--- config.mk ---
export PLATFORM = ihp-sg13g2
export DESIGN_NAME = par_gen_stream
export DESIGN_NICKNAME = d
export VERILOG_FILES = /design/src/rtl/par_pkg.sv /design/src/rtl/par_skid_fifo.sv /design/src/rtl/par_gen_stream.sv
export SDC_FILE = /design/constraint.sdc
export NUM_CORES = 1
export LEC_CHECK = 0
export ABC_AREA = 1
export BUFFER_PORTS_ARGS = -buffer_cell sg13g2_buf_4
export CELL_PAD_IN_SITES_DETAIL_PLACEMENT = 0
export CELL_PAD_IN_SITES_GLOBAL_PLACEMENT = 1
export CORE_UTILIZATION = 43
export CTS_CLUSTER_DIAMETER = 30
export DETAILED_ROUTE_END_ITERATION = 12
export PLACE_DENSITY_LB_ADDON = 0.12
export SYNTH_ARGS = -nofsm -noshare
export SYNTH_HDL_FRONTEND = slang
export SYNTH_SLANG_ARGS = --single-unit
--- constraint.sdc ---
create_clock -name clk -period 1.2 [get_ports clk]
set_input_delay 0.24 -clock clk [delete_from_list [all_inputs] [get_ports clk]]
set_output_delay 0.24 -clock clk [all_outputs]
set_load 0.1 [all_outputs]
--- src/rtl/par_pkg.sv ---
// Shared constants and the parity helper for the streaming parity generator/checker.
package par_pkg;

    localparam int DATA_W_DEF = 7;
    localparam int CNT_W_DEF  = 8;

    // Widest vector the parity helper accepts; callers zero-extend into it.
    localparam int PAR_MAX_W  = 64;

    localparam logic PAR_EVEN = 1'b0;
    localparam logic PAR_ODD  = 1'b1;

    function automatic logic parity(input logic [PAR_MAX_W-1:0] vec);
        return ^vec;
    endfunction

endpackage

--- src/rtl/par_skid_fifo.sv ---
// Two-entry valid/ready FIFO with registered outputs; the head register drives out_data directly.
module par_skid_fifo #(
    parameter int W = 9
) (
    input  logic         clk,
    input  logic         rst_n,
    input  logic         in_valid,
    output logic         in_ready,
    input  logic [W-1:0] in_data,
    output logic         out_valid,
    input  logic         out_ready,
    output logic [W-1:0] out_data
);

    logic [1:0]   occ_q, occ_d;
    logic [W-1:0] head_q, head_d;
    logic [W-1:0] tail_q, tail_d;
    logic         push, pop;

    assign in_ready  = (occ_q < 2'd2);
    assign out_valid = (occ_q != 2'd0);
    assign out_data  = head_q;
    assign push      = in_valid && in_ready;
    assign pop       = out_valid && out_ready;

    // Push with pop only occurs at occupancy 1, where the new word becomes the head.
    always_comb begin
        occ_d  = occ_q;
        head_d = head_q;
        tail_d = tail_q;
        case ({push, pop})
            2'b10: begin
                occ_d = occ_q + 2'd1;
                if (occ_q == 2'd0) begin
                    head_d = in_data;
                end else begin
                    tail_d = in_data;
                end
            end
            2'b01: begin
                occ_d = occ_q - 2'd1;
                if (occ_q == 2'd2) begin
                    head_d = tail_q;
                end
            end
            2'b11: begin
                if (occ_q == 2'd1) begin
                    head_d = in_data;
                end else begin
                    head_d = tail_q;
                    tail_d = in_data;
                end
            end
            default: ;
        endcase
    end

    always_ff @(posedge clk or negedge rst_n) begin
        if (!rst_n) begin
            occ_q  <= 2'd0;
            head_q <= '0;
            tail_q <= '0;
        end else begin
            occ_q  <= occ_d;
            head_q <= head_d;
            tail_q <= tail_d;
        end
    end

endmodule

--- src/rtl/par_gen_stream.sv ---
// Streaming parity generator (CHECK=0) or checker (CHECK=1) with a 2-entry output buffer
// and a saturating error counter.
module par_gen_stream
    import par_pkg::*;
#(
    parameter int DATA_W = DATA_W_DEF,
    parameter int CHECK  = 0,
    parameter int CNT_W  = CNT_W_DEF
) (
    input  logic                    clk,
    input  logic                    rst_n,
    input  logic                    odd_i,
    input  logic                    in_valid,
    output logic                    in_ready,
    input  logic [DATA_W+CHECK-1:0] in_data,
    output logic                    out_valid,
    input  logic                    out_ready,
    output logic [DATA_W:0]         out_data,
    output logic                    out_err,
    input  logic                    clr_cnt,
    output logic [CNT_W-1:0]        err_cnt
);

    logic             flip;
    logic [DATA_W:0]  word;
    logic             err;
    logic             accept;
    logic [CNT_W-1:0] cnt_q, cnt_d;

    always_comb begin
        flip = 1'b0;
        case (odd_i)
            PAR_EVEN: flip = 1'b0;
            PAR_ODD:  flip = 1'b1;
            default:  flip = 1'b0;
        endcase
    end

    if (CHECK != 0) begin : g_checker
        // A received word is good when its full XOR equals the requested sense.
        always_comb begin
            word = in_data[DATA_W:0];
            err  = parity(PAR_MAX_W'(in_data[DATA_W:0])) ^ flip;
        end
    end else begin : g_generator
        always_comb begin
            word = {parity(PAR_MAX_W'(in_data[DATA_W-1:0])) ^ flip, in_data[DATA_W-1:0]};
            err  = 1'b0;
        end
    end

    par_skid_fifo #(
        .W(DATA_W + 2)
    ) u_fifo (
        .clk      (clk),
        .rst_n    (rst_n),
        .in_valid (in_valid),
        .in_ready (in_ready),
        .in_data  ({err, word}),
        .out_valid(out_valid),
        .out_ready(out_ready),
        .out_data ({out_err, out_data})
    );

    assign accept = in_valid && in_ready;

    // Clear wins over a same-cycle increment.
    always_comb begin
        cnt_d = cnt_q;
        if (accept && err && (cnt_q != {CNT_W{1'b1}})) begin
            cnt_d = cnt_q + CNT_W'(1);
        end
        if (clr_cnt) begin
            cnt_d = '0;
        end
    end

    always_ff @(posedge clk or negedge rst_n) begin
        if (!rst_n) begin
            cnt_q <= '0;
        end else begin
            cnt_q <= cnt_d;
        end
    end

    assign err_cnt = cnt_q;

endmodule

--- ihp-sg13g2_excerpts/config.mk ---
# Some lines of ihp-sg13g2/config.mk
# The design's config.mk overrides what is set with ?=.
export DONT_USE_CELLS += \
sg13g2_lgcp_1 \
sg13g2_sighold \
sg13g2_slgcp_1 \
sg13g2_dfrbp_2
export IO_PLACER_V ?= Metal2
export IO_PLACER_H ?= Metal3
export MIN_ROUTING_LAYER    ?= Metal2
export MAX_ROUTING_LAYER    ?= Metal5
--- ihp-sg13g2_excerpts/tech.lef ---
# Some lines of ihp-sg13g2/lef/sg13g2_tech.lef
LAYER Metal2
  TYPE ROUTING ;
  DIRECTION VERTICAL ;
  PITCH 0.48 ;
  WIDTH 0.20 ;
END Metal2
LAYER Metal3
  TYPE ROUTING ;
  DIRECTION HORIZONTAL ;
  PITCH 0.42 ;
  WIDTH 0.20 ;
END Metal3
LAYER Metal4
  TYPE ROUTING ;
  DIRECTION VERTICAL ;
  PITCH 0.48 ;
  WIDTH 0.20 ;
END Metal4
LAYER Metal5
  TYPE ROUTING ;
  DIRECTION HORIZONTAL ;
  PITCH 0.42 ;
  WIDTH 0.20 ;
END Metal5
# Some lines of ihp-sg13g2/lef/sg13g2_stdcell.lef
SITE CoreSite
  CLASS CORE ;
  SIZE 0.48 BY 3.78 ;
END CoreSite
--- ihp-sg13g2_excerpts/setRC.tcl ---
# Some lines of ihp-sg13g2/setRC.tcl
# kohm/um and pF/um, for estimates until the routed wires are extracted.
set_layer_rc -layer Metal2 -resistance 2.53519E-03 -capacitance 1.69121E-04
set_layer_rc -layer Metal3 -resistance 1.54329E-03 -capacitance 1.82832E-04
set_layer_rc -layer Metal4 -resistance 6.31424E-04 -capacitance 1.66454E-04
set_layer_rc -layer Metal5 -resistance 6.84051E-04 -capacitance 8.57431E-05
set_wire_rc -signal -resistance 2.07259E-03 -capacitance 1.73072E-04
set_wire_rc -clock -resistance 2.48603E-03 -capacitance 1.44812E-04
--- ihp-sg13g2_excerpts/cells.lib ---
/* An excerpt, not the whole library; the values are those that the flow read. Cells: for some kinds
   of gate, the type with the most total area after synthesis (run 1). It also covers part of the
   worst setup path after synthesis (run 1). Some of that path's arcs have their delay table, in
   full. The other tables are samples, cut to their first index points. Other cells, attributes and
   tables are omitted. */
/* ihp-sg13g2/lib/sg13g2_stdcell_typ_1p20V_25C.lib */
library (sg13g2_stdcell_typ_1p20V_25C) {
  delay_model : table_lookup;
  capacitive_load_unit (1,pf);
  leakage_power_unit : "1pW";
  time_unit : "1ns";
  voltage_unit : "1V";
  nom_temperature : 25;
  nom_voltage : 1.2;
  operating_conditions (sg13g2_stdcell_typ_1p20V_25C) {
    process : 1;
    temperature : 25;
    voltage : 1.2;
  }
  power_lut_template (POWER_7x7ds1) {
    variable_1 : input_transition_time;
    variable_2 : total_output_net_capacitance;
  }
  lu_table_template (TIMING_DELAY_7x7ds1) {
    variable_1 : input_net_transition;
    variable_2 : total_output_net_capacitance;
  }
  power_lut_template (passive_POWER_7x1ds1) {
    variable_1 : input_transition_time;
  }
  cell (sg13g2_a21oi_2) {
    area : 14.5152;
    pin (Y) {
      direction : "output";
      function : "!((A1*A2)+B1)";
      max_capacitance : 0.6;
      timing () {
        related_pin : "A1";
        timing_sense : negative_unate;
        timing_type : combinational;
        cell_rise (TIMING_DELAY_7x7ds1) {
          index_1 ("0.0186, 0.0966, 0.174, 0.3294, 0.6408, 1.263, 2.5074");
          index_2 ("0.001, 0.0468, 0.078, 0.1296, 0.216, 0.36, 0.6");
          values ( \
            "0.0426892, 0.17852, 0.269002, 0.418546, 0.668609, 1.08553, 1.78121", \
            "0.0672979, 0.210893, 0.301835, 0.45173, 0.702437, 1.11971, 1.81559", \
            "0.0802396, 0.238021, 0.330107, 0.480263, 0.7311, 1.14825, 1.84389", \
            "0.0951889, 0.285704, 0.384, 0.537452, 0.789222, 1.20678, 1.90207", \
            "0.110399, 0.361723, 0.476112, 0.64425, 0.905577, 1.32634, 2.02224", \
            "0.124845, 0.46811, 0.612654, 0.813549, 1.10723, 1.55231, 2.25791", \
            "0.1438, 0.608124, 0.804323, 1.06648, 1.4228, 1.93615, 2.69882" \
          );
        }
      }
    }
    pin (A1) {
      direction : "input";
      capacitance : 0.00581304;
    }
    pin (A2) {
      direction : "input";
      capacitance : 0.00608028;
    }
    pin (B1) {
      direction : "input";
      capacitance : 0.00564011;
    }
  }
  cell (sg13g2_dfrbpq_1) {
    area : 48.9888;
    cell_leakage_power : 510.516;
    pin (Q) {
      direction : "output";
      function : "IQ";
      max_capacitance : 0.3;
    }
    pin (CLK) {
      direction : "input";
      capacitance : 0.00276968;
      internal_power () {
        rise_power (passive_POWER_7x1ds1) {
          index_1 ("0.0186, 0.0966, 0.174");
          values ( \
            "0.0110468, 0.0106605, 0.0106869" \
          );
        }
      }
    }
    pin (D) {
      direction : "input";
      capacitance : 0.00141962;
    }
    pin (RESET_B) {
      direction : "input";
      capacitance : 0.00508666;
    }
    ff (IQ,IQN) {
      clear : "RESET_B'";
      clocked_on : "CLK";
      next_state : "D";
    }
  }
  cell (sg13g2_mux2_1) {
    area : 18.144;
    cell_leakage_power : 246.339;
    pin (X) {
      direction : "output";
      function : "(!S*A0)+(S*A1)";
      max_capacitance : 0.3;
    }
    pin (A0) {
      direction : "input";
      capacitance : 0.00278055;
    }
    pin (A1) {
      direction : "input";
      capacitance : 0.00288461;
    }
    pin (S) {
      direction : "input";
      capacitance : 0.00505031;
    }
  }
  cell (sg13g2_nand2_1) {
    area : 7.2576;
    cell_leakage_power : 81.2456;
    pin (Y) {
      direction : "output";
      function : "!(A*B)";
      max_capacitance : 0.3;
      timing () {
        related_pin : "B";
        timing_sense : negative_unate;
        timing_type : combinational;
        cell_fall (TIMING_DELAY_7x7ds1) {
          index_1 ("0.0186, 0.0966, 0.174, 0.3294, 0.6408, 1.263, 2.5074");
          index_2 ("0.001, 0.0234, 0.039, 0.0648, 0.108, 0.18, 0.3");
          values ( \
            "0.0350609, 0.128175, 0.191859, 0.297118, 0.473446, 0.766725, 1.25585", \
            "0.0596944, 0.16506, 0.229528, 0.335047, 0.5114, 0.805367, 1.2942", \
            "0.0739712, 0.196359, 0.264002, 0.370969, 0.547623, 0.84148, 1.33094", \
            "0.0923331, 0.247586, 0.323694, 0.43819, 0.618674, 0.913244, 1.40263", \
            "0.116725, 0.327295, 0.421046, 0.55329, 0.750662, 1.05624, 1.54838", \
            "0.151386, 0.445147, 0.56843, 0.735453, 0.970356, 1.31214, 1.83084", \
            "0.202186, 0.606791, 0.781096, 1.00635, 1.30755, 1.72415, 2.31785" \
          );
        }
      }
      internal_power () {
        related_pin : "B";
        rise_power (POWER_7x7ds1) {
          index_1 ("0.0186, 0.0966");
          index_2 ("0.001, 0.0234, 0.039");
          values ( \
            "0.00191815, 0.00206323, 0.00203896", \
            "0.00176814, 0.00192937, 0.00193448" \
          );
        }
      }
    }
    pin (A) {
      direction : "input";
      capacitance : 0.00288593;
    }
    pin (B) {
      direction : "input";
      capacitance : 0.00297812;
    }
  }
}
== The excerpt's cells in the synthesized netlist (run 1) ==
Instances and area
  dfrbpq_1: count 18, total area 881.8 sq um
  nand2_1: count 18, total area 130.6 sq um
  mux2_1: count 7, total area 127.0 sq um
  a21oi_2: count 2, total area 29.0 sq um
  types not in the excerpt (17): count 61, total area 585.8 sq um
  all cells: count 106, total area 1754.3 sq um

== Worst setup path after synthesis (run 1), arc by arc ==
Ideal clock, no wire load.
Start of the path
  kind: reg-to-reg
  launch clock arrival: 0.0000 ns
Arc by arc
  dfrbpq_1: pins CLK->Q, edges rise->fall, slew at the input 0.0000 ns, fanout 3, load 0.0170 pF, arc delay 0.1844 ns, arrival at the output 0.1844 ns
  inv_4: pins A->Y, edges fall->rise, slew at the input 0.0603 ns, fanout 3, load 0.1116 pF, arc delay 0.1199 ns, arrival at the output 0.3044 ns
  nand2_2: pins B->Y, edges rise->fall, slew at the input 0.1229 ns, fanout 2, load 0.1025 pF, arc delay 0.3017 ns, arrival at the output 0.6061 ns
  and2_1: pins A->X, edges fall->fall, slew at the input 0.3069 ns, fanout 1, load 0.0055 pF, arc delay 0.1484 ns, arrival at the output 0.7544 ns
  nand2_2: pins A->Y, edges fall->rise, slew at the input 0.0376 ns, fanout 9, load 0.0393 pF, arc delay 0.0852 ns, arrival at the output 0.8397 ns
  inv_4: pins A->Y, edges rise->fall, slew at the input 0.0975 ns, fanout 8, load 0.0258 pF, arc delay 0.0551 ns, arrival at the output 0.8947 ns
  a21oi_2: pins A1->Y, edges fall->rise, slew at the input 0.0388 ns, fanout 1, load 0.0031 pF, arc delay 0.0554 ns, arrival at the output 0.9501 ns
  nand2_1: pins B->Y, edges rise->fall, slew at the input 0.0416 ns, fanout 1, load 0.0028 pF, arc delay 0.0503 ns, arrival at the output 1.0004 ns
  nand2_1: pins A->Y, edges fall->rise, slew at the input 0.0352 ns, fanout 1, load 0.0014 pF, arc delay 0.0284 ns, arrival at the output 1.0288 ns
End of the path
  data arrival time: 1.0288 ns
  data required time: 1.0806 ns
  setup slack: 0.0517 ns

==> out/qor.txt, run 1 <==
status - completed
Syn. warnings - 1
Peak VDD IR - 7.72 mV
wire length on Metal2 - 1.57 mm
syn avg cell area - 16.6 um^2
Post-Syn Area - 1750 um^2
drt via density - 5.35
Tot GR Track Use - 4.95%
hpwl dp - 2.43 mm
pin count of the biggest net entering global routing - 9
Filler cells - 215
commonest cells after routing, fill and taps aside - buf_4, nand2_1, dfrbpq_1
tap cells - 0
CP top delay family - simple AND/OR/NAND/NOR gates
RSZ-0062 raised after global routing - no
post-synthesis register bit count - 18
die area - 9780 um^2
Final Critical Period - 955 ps
LEAKAGE - 120 nW
Max Freq - 1.05 GHz
H-tree Lvls - 2
Post-Route Setup TNS - 0 ps
DRC viols - 0
Max Cap Viol - 0
vias in the first global route - 790
CP Max Fanout - 7
drt wl/cell - 22.3 um
period utilization - 79.6%
Num CTS Buffers - 5
Vias - 733
Arr. time, crit path - 1030 ps
Die Ht - 98.9 um
critical path class - register to register
total gr overflow - 0
Worst setup EP type - register
final setup vio count - 0
total iterations of the first detailed-routing run - 4
final core utilization - 55.6%
port bufs - 21
TritonCTS clock tree - done
Post-DRT Antenna Nets - 0
worst-margin pin slew - 242 ps
Resize count post-CTS - 0
Rel. slew slack - 90.3%
crit start category - register
drt first-iter violations - 19
Ant. Diodes - 0
post-synthesis sequential area ratio - 50.3%
final-report hold violation count - 0
initial antenna violation count - 0
initial core utilization - 45.8%
CP max stage cell - dfrbpq_1
most used cell, CP - nand2_2
pwr dens - 1340 nW/um^2
Critical Path Start - u_fifo.occ_q[1]$_DFFE_PN0P_
Final Slew Violations - 0
Cells after Synth - 106
I/O Pins - 32
Metal3 WL - 1.45 mm
Yosys cell types - 21
CTS clock-pin slew for the worst setup and hold paths - 60 ps
core footprint - 3830 um^2
Die X - 98.9 um
setup repair bufs after CTS - 0
Post-CTS Hold Buffers - 0
worst reg-to-reg setup slack - 250 ps
most common cell after layout, fill and taps aside - buf_4
final net count - 150
final setup skew - 8.59 ps
Worst Path Required - 1270 ps
clock latency on the worst-skew pair - 200 ps
global-route wire length before repair - 4.91 mm
Layout area overhead - 21.4%
max incr delay on CP - 240 ps
max-fanout violation count - 0
WP buf/inv - 2
# clock sinks - 18
DR WL Metal4 - 35 um
launching point of the worst reg2reg path - u_fifo.occ_q[1]$_DFFE_PN0P_
CTS root buf - buf_2
share of layout cells above drive strength 1 - 27.0%
HP Class - primary input to async pin
routed wire length - 3.06 mm
Std-Cell Rows - 16
Clock Tree Buf Depth - 2
critical path cell sequence - inv_4, nand2_2, and2_1, nand2_2, buf_1, a21oi_1, a22oi_1
GP Congestion - 0.528
## sequential cells by signal, summed over array words and instances (netlist names)
register and cells:
u_fifo.occ_q 2, u_fifo.out_data 8, u_fifo.tail_q 8
## path summary, 6_finish.rpt
check                                            endpoint  cells after the start
max                        u_fifo.out_data[5]$_DFFE_PN0P_                      7
min                          u_fifo.tail_q[7]$_DFFE_PN0P_                      1
max reg2reg                u_fifo.out_data[5]$_DFFE_PN0P_                      7
min reg2reg                u_fifo.out_data[1]$_DFFE_PN0P_                      2
max in group asynchronous    u_fifo.tail_q[0]$_DFFE_PN0P_                      2
min in group clk             u_fifo.tail_q[2]$_DFFE_PN0P_                      2
## per-stage QoR
step                setup slack, ps  instances  hold WS, ps  total power [mW]  instance area [um^2]
floorplan                      51.7        114          276              2.34                  1810
global placement                198        130          283              2.65                  2070
detailed placement              193        130          290              2.67                  2070
CTS                             226        137          217              2.89                  2130
global route                    140        137          193              3.01                  2130
finish                          245        137          225              2.86                  2130
## metal layers
layer   GRT usage, %  part of all wire (%)
Metal5             0                     0
Metal4             0                   1.1
Metal2          12.5                    51
Metal3          7.86                    47
## power by group
group,internal [mW],switching (mW)
Sequential,1.21,0.0976
Clock,0.0879,0.138
Combinational,0.399,0.932
Total,1.70,1.17
## worst register-to-register path: stages, from the launching register on
cell and delay, ps:
dfrbpq_1 240, inv_4 50, nand2_2 40, and2_1 90, nand2_2 130, buf_1 130, a21oi_1 90, a22oi_1 60
## final cells by class
class / count / area [um^2] / area share (%)
repair buffers: 27 / 365 / 17.1
clock inverters: 2 / 10.9 / 0.511
clock buffers: 5 / 45.4 / 2.13
multi-input cells: 62 / 668 / 31.3
inverters: 14 / 94.3 / 4.43
tie cells: 9 / 65.3 / 3.07
flip-flops and latches: 18 / 882 / 41.4
## Yosys cell counts, drive strengths merged
| cell type | n | area, um^2 |
|---|---|---|
| xor2 | 3 | 43.5 |
| mux2 | 7 | 127 |
| xnor2 | 6 | 87.1 |
| and2 | 1 | 9.07 |
| nand3 | 2 | 18.1 |
| o21ai | 2 | 18.1 |
| nand2 | 22 | 174 |
| dfrbpq | 18 | 882 |
| inv | 14 | 94.3 |
| buf | 11 | 103 |
| nor2b | 1 | 9.07 |
| a21oi | 8 | 83.5 |
| nor2 | 3 | 21.8 |
| a22oi | 7 | 75.9 |
| tielo | 1 | 7.26 |
## kinds of logic after synthesis
logic type | Yosys count | synth area share, %
AO/OA/AOI/OAI | 17 | 10.1
XOR/XNOR | 9 | 7.45
buffers and inverters | 25 | 11.3
flip-flops | 18 | 50.3
multiplexers | 7 | 7.24
other | 1 | 0.414
AND/OR/NAND/NOR | 29 | 13.2
Power figures use the tool's default switching activity.
==> run 2: changes to the inputs <==
- CORE_ASPECT_RATIO: unset -> 1.1
- CORE_UTILIZATION: 43 -> 40
- clock period: 1.2 -> 0.9 ns (I/O delays scaled with it)
==> out/qor.txt, run 2 (same netlist as run 1, synthesis figures left out) <==
Rel. slew slack - 94.0% (was 90.3%)
Final Non-Filler Cells - 141 (was 137)
switching power - 1.62 mW (was 1.17 mW)
share of layout cells above drive strength 1 - 39.0% (was 27.0%)
global-route wire length before repair - 4.92 mm (was 4.91 mm)
tap cells - 0 (unchanged)
RSZ-0062 raised after global routing - yes (was no)
Num CTS Buffers - 5 (unchanged)
final setup vio count - 0 (unchanged)
Int Pwr - 2.38 mW (was 1.70 mW)
DR WL Metal4 - 13 um (was 35 um)
Peak VDD IR - 21.6 mV (was 7.72 mV)
total gr overflow - 0 (unchanged)
crit start category - register (unchanged)
vias in the first global route - 783 (was 790)
area of placed instances - 2100 um^2 (was 2070 um^2)
wire length on Metal2 - 1.77 mm (was 1.57 mm)
Die X - 98.1 um (was 98.9 um)
initial core utilization - 41.0% (was 45.8%)
GP Congestion - 0.512 (was 0.528)
final net count - 153 (was 150)
critical path class - register to register (unchanged)
LEAKAGE - 139 nW (was 120 nW)
CP Max Fanout - 8 (was 7)
I/O Pins - 32 (unchanged)
most common cell after layout, fill and taps aside - buf_4 (unchanged)
final setup skew - 10.7 ps (was 8.59 ps)
CTS root buf - buf_2 (unchanged)
H-tree Lvls - 2 (unchanged)
Layout area overhead - 28.9% (was 21.4%)
final-report hold violation count - 0 (unchanged)
Std-Cell Rows - 18 (was 16)
CP top delay family - flip-flops (was simple AND/OR/NAND/NOR gates)
Die Ht - 104 um (was 98.9 um)
DRC viols - 0 (unchanged)
Final Slew Violations - 0 (unchanged)
total chip power - 4.00 mW (was 2.86 mW)
TritonCTS clock tree - done (unchanged)
Tot GR Track Use - 4.63% (was 4.95%)
Post-CTS Hold Buffers - 0 (unchanged)
WP buf/inv - 4 (was 2)
drt via density - 5.11 (was 5.35)
HP Class - primary input to register (was primary input to async pin)
sequential share of power - 44.0% (was 45.7%)
Comb power frac - 48.2% (was 46.4%)
total iterations of the first detailed-routing run - 3 (was 4)
max-fanout violation count - 0 (unchanged)
Ant. Diodes - 0 (unchanged)
drt wl/cell - 21.9 um (was 22.3 um)
Clock Power Share - 7.8% (was 7.9%)
status - completed (unchanged)
Max Cap Viol - 0 (unchanged)
Worst setup EP type - register (unchanged)
dpl cells - 133 (was 130)
die area - 10300 um^2 (was 9780 um^2)
Clock Tree Buf Depth - 2 (unchanged)
most used cell, CP - nand2_2 (unchanged)
pin count of the biggest net entering global routing - 9 (unchanged)
Worst Path Required - 970 ps (was 1270 ps)
# clock sinks - 18 (unchanged)
max incr delay on CP - 230 ps (was 240 ps)
Final Critical Period - 871 ps (was 955 ps)
commonest cells after routing, fill and taps aside - buf_4, dfrbpq_1, nand2_1 (was buf_4, nand2_1, dfrbpq_1)
hpwl dp - 2.38 mm (was 2.43 mm)
worst setup margin - 28.8 ps (was 245 ps)
Arr. time, crit path - 940 ps (was 1030 ps)
sw frac - 40.4% (was 40.7%)
critical path cell sequence - inv_8, nand2_2, inv_1, nand2_1, nand2_2, inv_4, buf_8, a21oi_2, a22oi_1 (was inv_4, nand2_2, and2_1, nand2_2, buf_1, a21oi_1, a22oi_1)
initial antenna violation count - 0 (unchanged)
Setup WS pre-CTS - -14.4 ps (was 193 ps)
drt first-iter violations - 22 (was 19)
Max Freq - 1.15 GHz (was 1.05 GHz)
Vias - 721 (was 733)
CP max stage cell - dfrbpq_2 (was dfrbpq_1)
pwr dens - 1770 nW/um^2 (was 1340 nW/um^2)
clock latency on the worst-skew pair - 200 ps (about the same)
worst-margin pin slew - 151 ps (was 242 ps)
port bufs - 21 (unchanged)
core footprint - 4280 um^2 (was 3830 um^2)
Post-Route Setup TNS - 0 ps (unchanged)
Highest Signal Layer - Metal4 (unchanged)
period utilization - 96.8% (was 79.6%)
routed wire length - 3.09 mm (was 3.06 mm)
post-route cell area - 2260 um^2 (was 2130 um^2)
Post-DRT Antenna Nets - 0 (unchanged)
CTS clock-pin slew for the worst setup and hold paths - 60 ps (about the same)
Metal3 WL - 1.31 mm (was 1.45 mm)
[run 2: cell count changes in the layout (fill, tap and decap cells not counted), sizes merged]
cell / change
buf: +4
[run 2: routing by layer]
metal / GRT usage, % / up-vias
Metal1: - / 404
Metal2: 11.9 / 309
Metal3: 7.13 / 8
Metal4: 0 / 0
Metal5: 0 / -
[run 2: final timing paths]
| check | startpoint | endpoint | slack, ps | cells past startpoint |
|---|---|---|---|---|
| hold reg to reg | u_fifo.tail_q[1]$_DFFE_PN0P_ | u_fifo.out_data[1]$_DFFE_PN0P_ | 300 | 2 |
| setup reg to reg | u_fifo.occ_q[1]$_DFFE_PN0P_ | u_fifo.out_data[0]$_DFFE_PN0P_ | 30 | 9 |
| min in group asynchronous | rst_n | u_fifo.tail_q[0]$_DFFE_PN0P_ | 200 | 1 |
| hold / removal | in_data[1] | u_fifo.out_data[1]$_DFFE_PN0P_ | 180 | 3 |
| setup / recovery | u_fifo.occ_q[1]$_DFFE_PN0P_ | u_fifo.out_data[0]$_DFFE_PN0P_ | 30 | 9 |
| max in group asynchronous | rst_n | u_fifo.out_data[0]$_DFFE_PN0P_ | 520 | 2 |
[run 2: power groups by stage]
stage	clock, mW	sequential (mW)	combinational, mW
2_1_floorplan	0	2.34	0.799
3_5_place_dp	0	1.77	1.82
5_1_grt	0.361	1.80	2.04
4_1_cts	0.320	1.76	1.83
6_report	0.312	1.76	1.93
3_3_place_gp	0	1.76	1.81
[run 2: final cells by class]
type / instances / area [um^2]
clock inverter: 2 / 10.9
timing repair buffer: 30 / 434
sequential: 18 / 884
clock buffer: 6 / 52.6
fill: 256 / 2020
inverter: 14 / 102
tie: 9 / 65.3
multi-input combinational: 62 / 713
[run 2: timing repair]
action | CTS | global route
setup endpoints to repair | 0 | 15
endpoints found under the hold margin | 0 | 0
gates resized for setup | 0 | 17
setup buffers | 0 | 0
[run 2: metrics by stage]
| step | util [%] | hold WS, ps |
|---|---|---|
| global placement | 49.2 | 283 |
| CTS | 50.6 | 178 |
| finish | 52.8 | 181 |
| global route | 52.8 | 162 |
| detailed placement | 49.2 | 288 |
| floorplan | - | 276 |
[run 2: tightest hold or removal path, delay by kind of cell]
| kind | cells | cell delay [ps] |
|---|---|---|
| AOI/OAI and AO/OA | 2 | 90 |
| buffers and inverters | 1 | 60 |
==> run 3: changes to the inputs <==
- GPL_ROUTABILITY_DRIVEN: unset -> 0
- SYNTH_HIERARCHICAL: unset -> 1
==> out/qor.txt, run 3 <==
hpwl dp - 2.87 mm (was 2.38 mm)
max-fanout violation count - 0 (unchanged)
# clock sinks - 20 (was 18)
r2r worst-path depth - 4 (was 9)
CP Max Fanout - 4 (was 8)
total gr overflow - 0 (unchanged)
syn avg cell area - 13.8 um^2 (was 16.6 um^2)
post-synthesis register bit count - 20 (was 18)
worst setup margin - 38.5 ps (was 28.8 ps)
Max Cap Viol - 0 (unchanged)
initial antenna violation count - 0 (unchanged)
Rel. slew slack - 92.7% (was 94.0%)
initial core utilization - 42.3% (was 41.0%)
port bufs - 22 (was 21)
HP Class - primary input to register (unchanged)
H-tree Lvls - 2 (unchanged)
worst reg-to-reg setup slack - 40 ps (was 30 ps)
Ant. Diodes - 0 (unchanged)
drt via density - 4.76 (was 5.11)
Yosys top cell area share - 47.6% (was 50.3%)
Layout area overhead - 29.3% (was 28.9%)
Critical Path Start - u_fifo/occ_q[1]$_DFFE_PN0P_ (was u_fifo.occ_q[1]$_DFFE_PN0P_)
vias in the first global route - 1053 (was 783)
Post-Syn Area - 2060 um^2 (was 1750 um^2)
TritonCTS clock tree - done (unchanged)
CP endpoint - u_fifo/tail_q[7]$_DFFE_PN0P_ (was u_fifo.out_data[0]$_DFFE_PN0P_)
Num CTS Buffers - 5 (unchanged)
Arr. time, crit path - 910 ps (was 940 ps)
crit start category - register (unchanged)
share of layout cells above drive strength 1 - 24.0% (was 39.0%)
drt wl/cell - 17.4 um (was 21.9 um)
period utilization - 95.7% (was 96.8%)
Syn. warnings - 4 (was 1)
total iterations of the first detailed-routing run - 2 (was 3)
Worst Path Required - 950 ps (was 970 ps)
routed wire length - 3.47 mm (was 3.09 mm)
pin count of the biggest net entering global routing - 9 (unchanged)
Post-DRT Antenna Nets - 0 (unchanged)
Std-Cell Rows - 19 (was 18)
final net count - 215 (was 153)
RSZ-0062 raised after global routing - yes (unchanged)
worst-margin pin slew - 182 ps (was 151 ps)
DR WL Metal4 - 5 um (was 13 um)
Clock Tree Buf Depth - 2 (unchanged)
clock latency on the worst-skew pair - 190 ps (was 200 ps)
final setup vio count - 0 (unchanged)
final setup skew - 3.47 ps (was 10.7 ps)
tap cells - 0 (unchanged)
Final Critical Period - 862 ps (was 871 ps)
Final Slew Violations - 0 (unchanged)
CTS clock-pin slew for the worst setup and hold paths - 40 ps (was 60 ps)
top cells by area, synth - dfrbpq_1, nand2_1, nand3_1, inv_1, xnor2_1 (was dfrbpq_1, nand2_1, mux2_1, xnor2_1, a22oi_1)
most frequent cell after synthesis - nand2_1
Die Ht - 110 um (was 104 um)
total chip power - 4.49 mW (was 4.00 mW)
Yosys cell types - 17 (was 21)
area leader, netlist - dfrbpq_1 (unchanged)
wire length on Metal2 - 1.89 mm (was 1.77 mm)
commonest cells after routing, fill and taps aside - nand2_1, buf_4, inv_1 (was buf_4, dfrbpq_1, nand2_1)
post-synthesis sequential area ratio - 47.6% (was 50.3%)
DRC viols - 0 (unchanged)
Synth Flop Type - dfrbpq_1 (unchanged)
Metal3 WL - 1.58 mm (was 1.31 mm)
die area - 11400 um^2 (was 10300 um^2)
Die X - 103 um (was 98.1 um)
Tot GR Track Use - 4.67% (was 4.63%)
Peak VDD IR - 11.6 mV (was 21.6 mV)
LEAKAGE - 148 nW (was 139 nW)
final-report hold violation count - 0 (unchanged)
r2r endpoint - u_fifo/tail_q[7]$_DFFE_PN0P_ (was u_fifo.out_data[0]$_DFFE_PN0P_)
critical path class - register to register (unchanged)
status - completed (unchanged)
Vias - 951 (was 721)
pwr dens - 1690 nW/um^2 (was 1770 nW/um^2)
launching point of the worst reg2reg path - u_fifo/occ_q[1]$_DFFE_PN0P_ (was u_fifo.occ_q[1]$_DFFE_PN0P_)
CTS root buf - buf_4 (was buf_2)
most common cell after layout, fill and taps aside - nand2_1 (was buf_4)
drt first-iter violations - 45 (was 22)
core footprint - 4860 um^2 (was 4280 um^2)
global-route wire length before repair - 5.88 mm (was 4.92 mm)
synth cell count leaders - nand2_1, inv_1, dfrbpq_1, nand3_1, o21ai_1 (was dfrbpq_1, nand2_1, inv_1, buf_1)
Setup WS pre-CTS - -41.6 ps (was -14.4 ps)
Max Freq - 1.16 GHz (was 1.15 GHz)
I/O Pins - 32 (unchanged)
Worst setup EP type - register (unchanged)
Cells after Synth - 149 (was 106)
-- run 3: worst max-delay path, stage by stage, from the launching register on --
cell,delay (ps)
dfrbpq_2,210
nor2_2,90
nand3_1,180
buf_1,150
o21ai_1,100
-- run 3: cell type report --
cell class / instances / area (um^2)
tie: 9 / 65.3
sequential: 20 / 983
clock buffer: 5 / 72.6
fill: 306 / 2200
multi-input combinational: 91 / 820
inverter: 25 / 149
timing repair buffer: 50 / 570
-- run 3: per-layer routing --
metal	vias to the layer above	GRT usage [%]	share of wire [%]
Metal5	-	0	0
Metal4	0	0	0.14
Metal2	392	11.8	54
Metal1	557	-	-
Metal3	2	7.43	46
-- run 3: timing repair --
| item | CTS | global route |
|---|---|---|
| hold buffers | 0 | 0 |
| setup buffers | 0 | 5 |
| pin swaps | 1 | 13 |
| resized for setup | 1 | 6 |
| endpoints found under the setup margin | 3 | 10 |
-- run 3: logic make-up (layout without fill, tap and decap cells) --
family | Yosys count | count (layout) | share of synthesized area, %
simple gates | 70 | 70 | 27.4
xor+xnor | 11 | 11 | 7.76
compound gates | 10 | 10 | 4.50
other cells | 1 | 9 | 0.353
flops | 20 | 20 | 47.6
buf+inv | 37 | 80 | 12.3
-- run 3: power breakdown --
part | total (mW) | switching (mW) | internal (mW)
Clock | 0.383 | 0.179 | 0.204
Sequential | 1.96 | 0.154 | 1.80
Combinational | 2.15 | 1.45 | 0.699
Total | 4.49 | 1.78 | 2.71
-- run 3: worst min path at each step --
stage | depth (start not counted) | to | startpoint
6_report | 2 | u_fifo/occ_q[1]$_DFFE_PN0P_ | out_ready
5_1_grt | 2 | u_fifo/occ_q[1]$_DFFE_PN0P_ | out_ready
4_1_cts | 2 | u_fifo/occ_q[1]$_DFFE_PN0P_ | out_ready
3_5_place_dp | 2 | u_fifo/tail_q[8]$_DFFE_PN0P_ | u_fifo/tail_q[8]$_DFFE_PN0P_
3_3_place_gp | 2 | u_fifo/tail_q[8]$_DFFE_PN0P_ | u_fifo/tail_q[8]$_DFFE_PN0P_
2_1_floorplan | 1 | u_fifo/occ_q[1]$_DFFE_PN0P_ | out_ready
-- run 3: stage by stage --
step	instances	utilization, %	instance area, um^2	hold WS [ps]	TNS (ps)
global route	200	54.7	2660	171	-216
global placement	190	52.0	2530	279	-28.0
finish	200	54.7	2660	175	0
CTS	195	53.6	2600	168	0
floorplan	157	-	2120	263	0
detailed placement	190	52.0	2530	282	-80.3
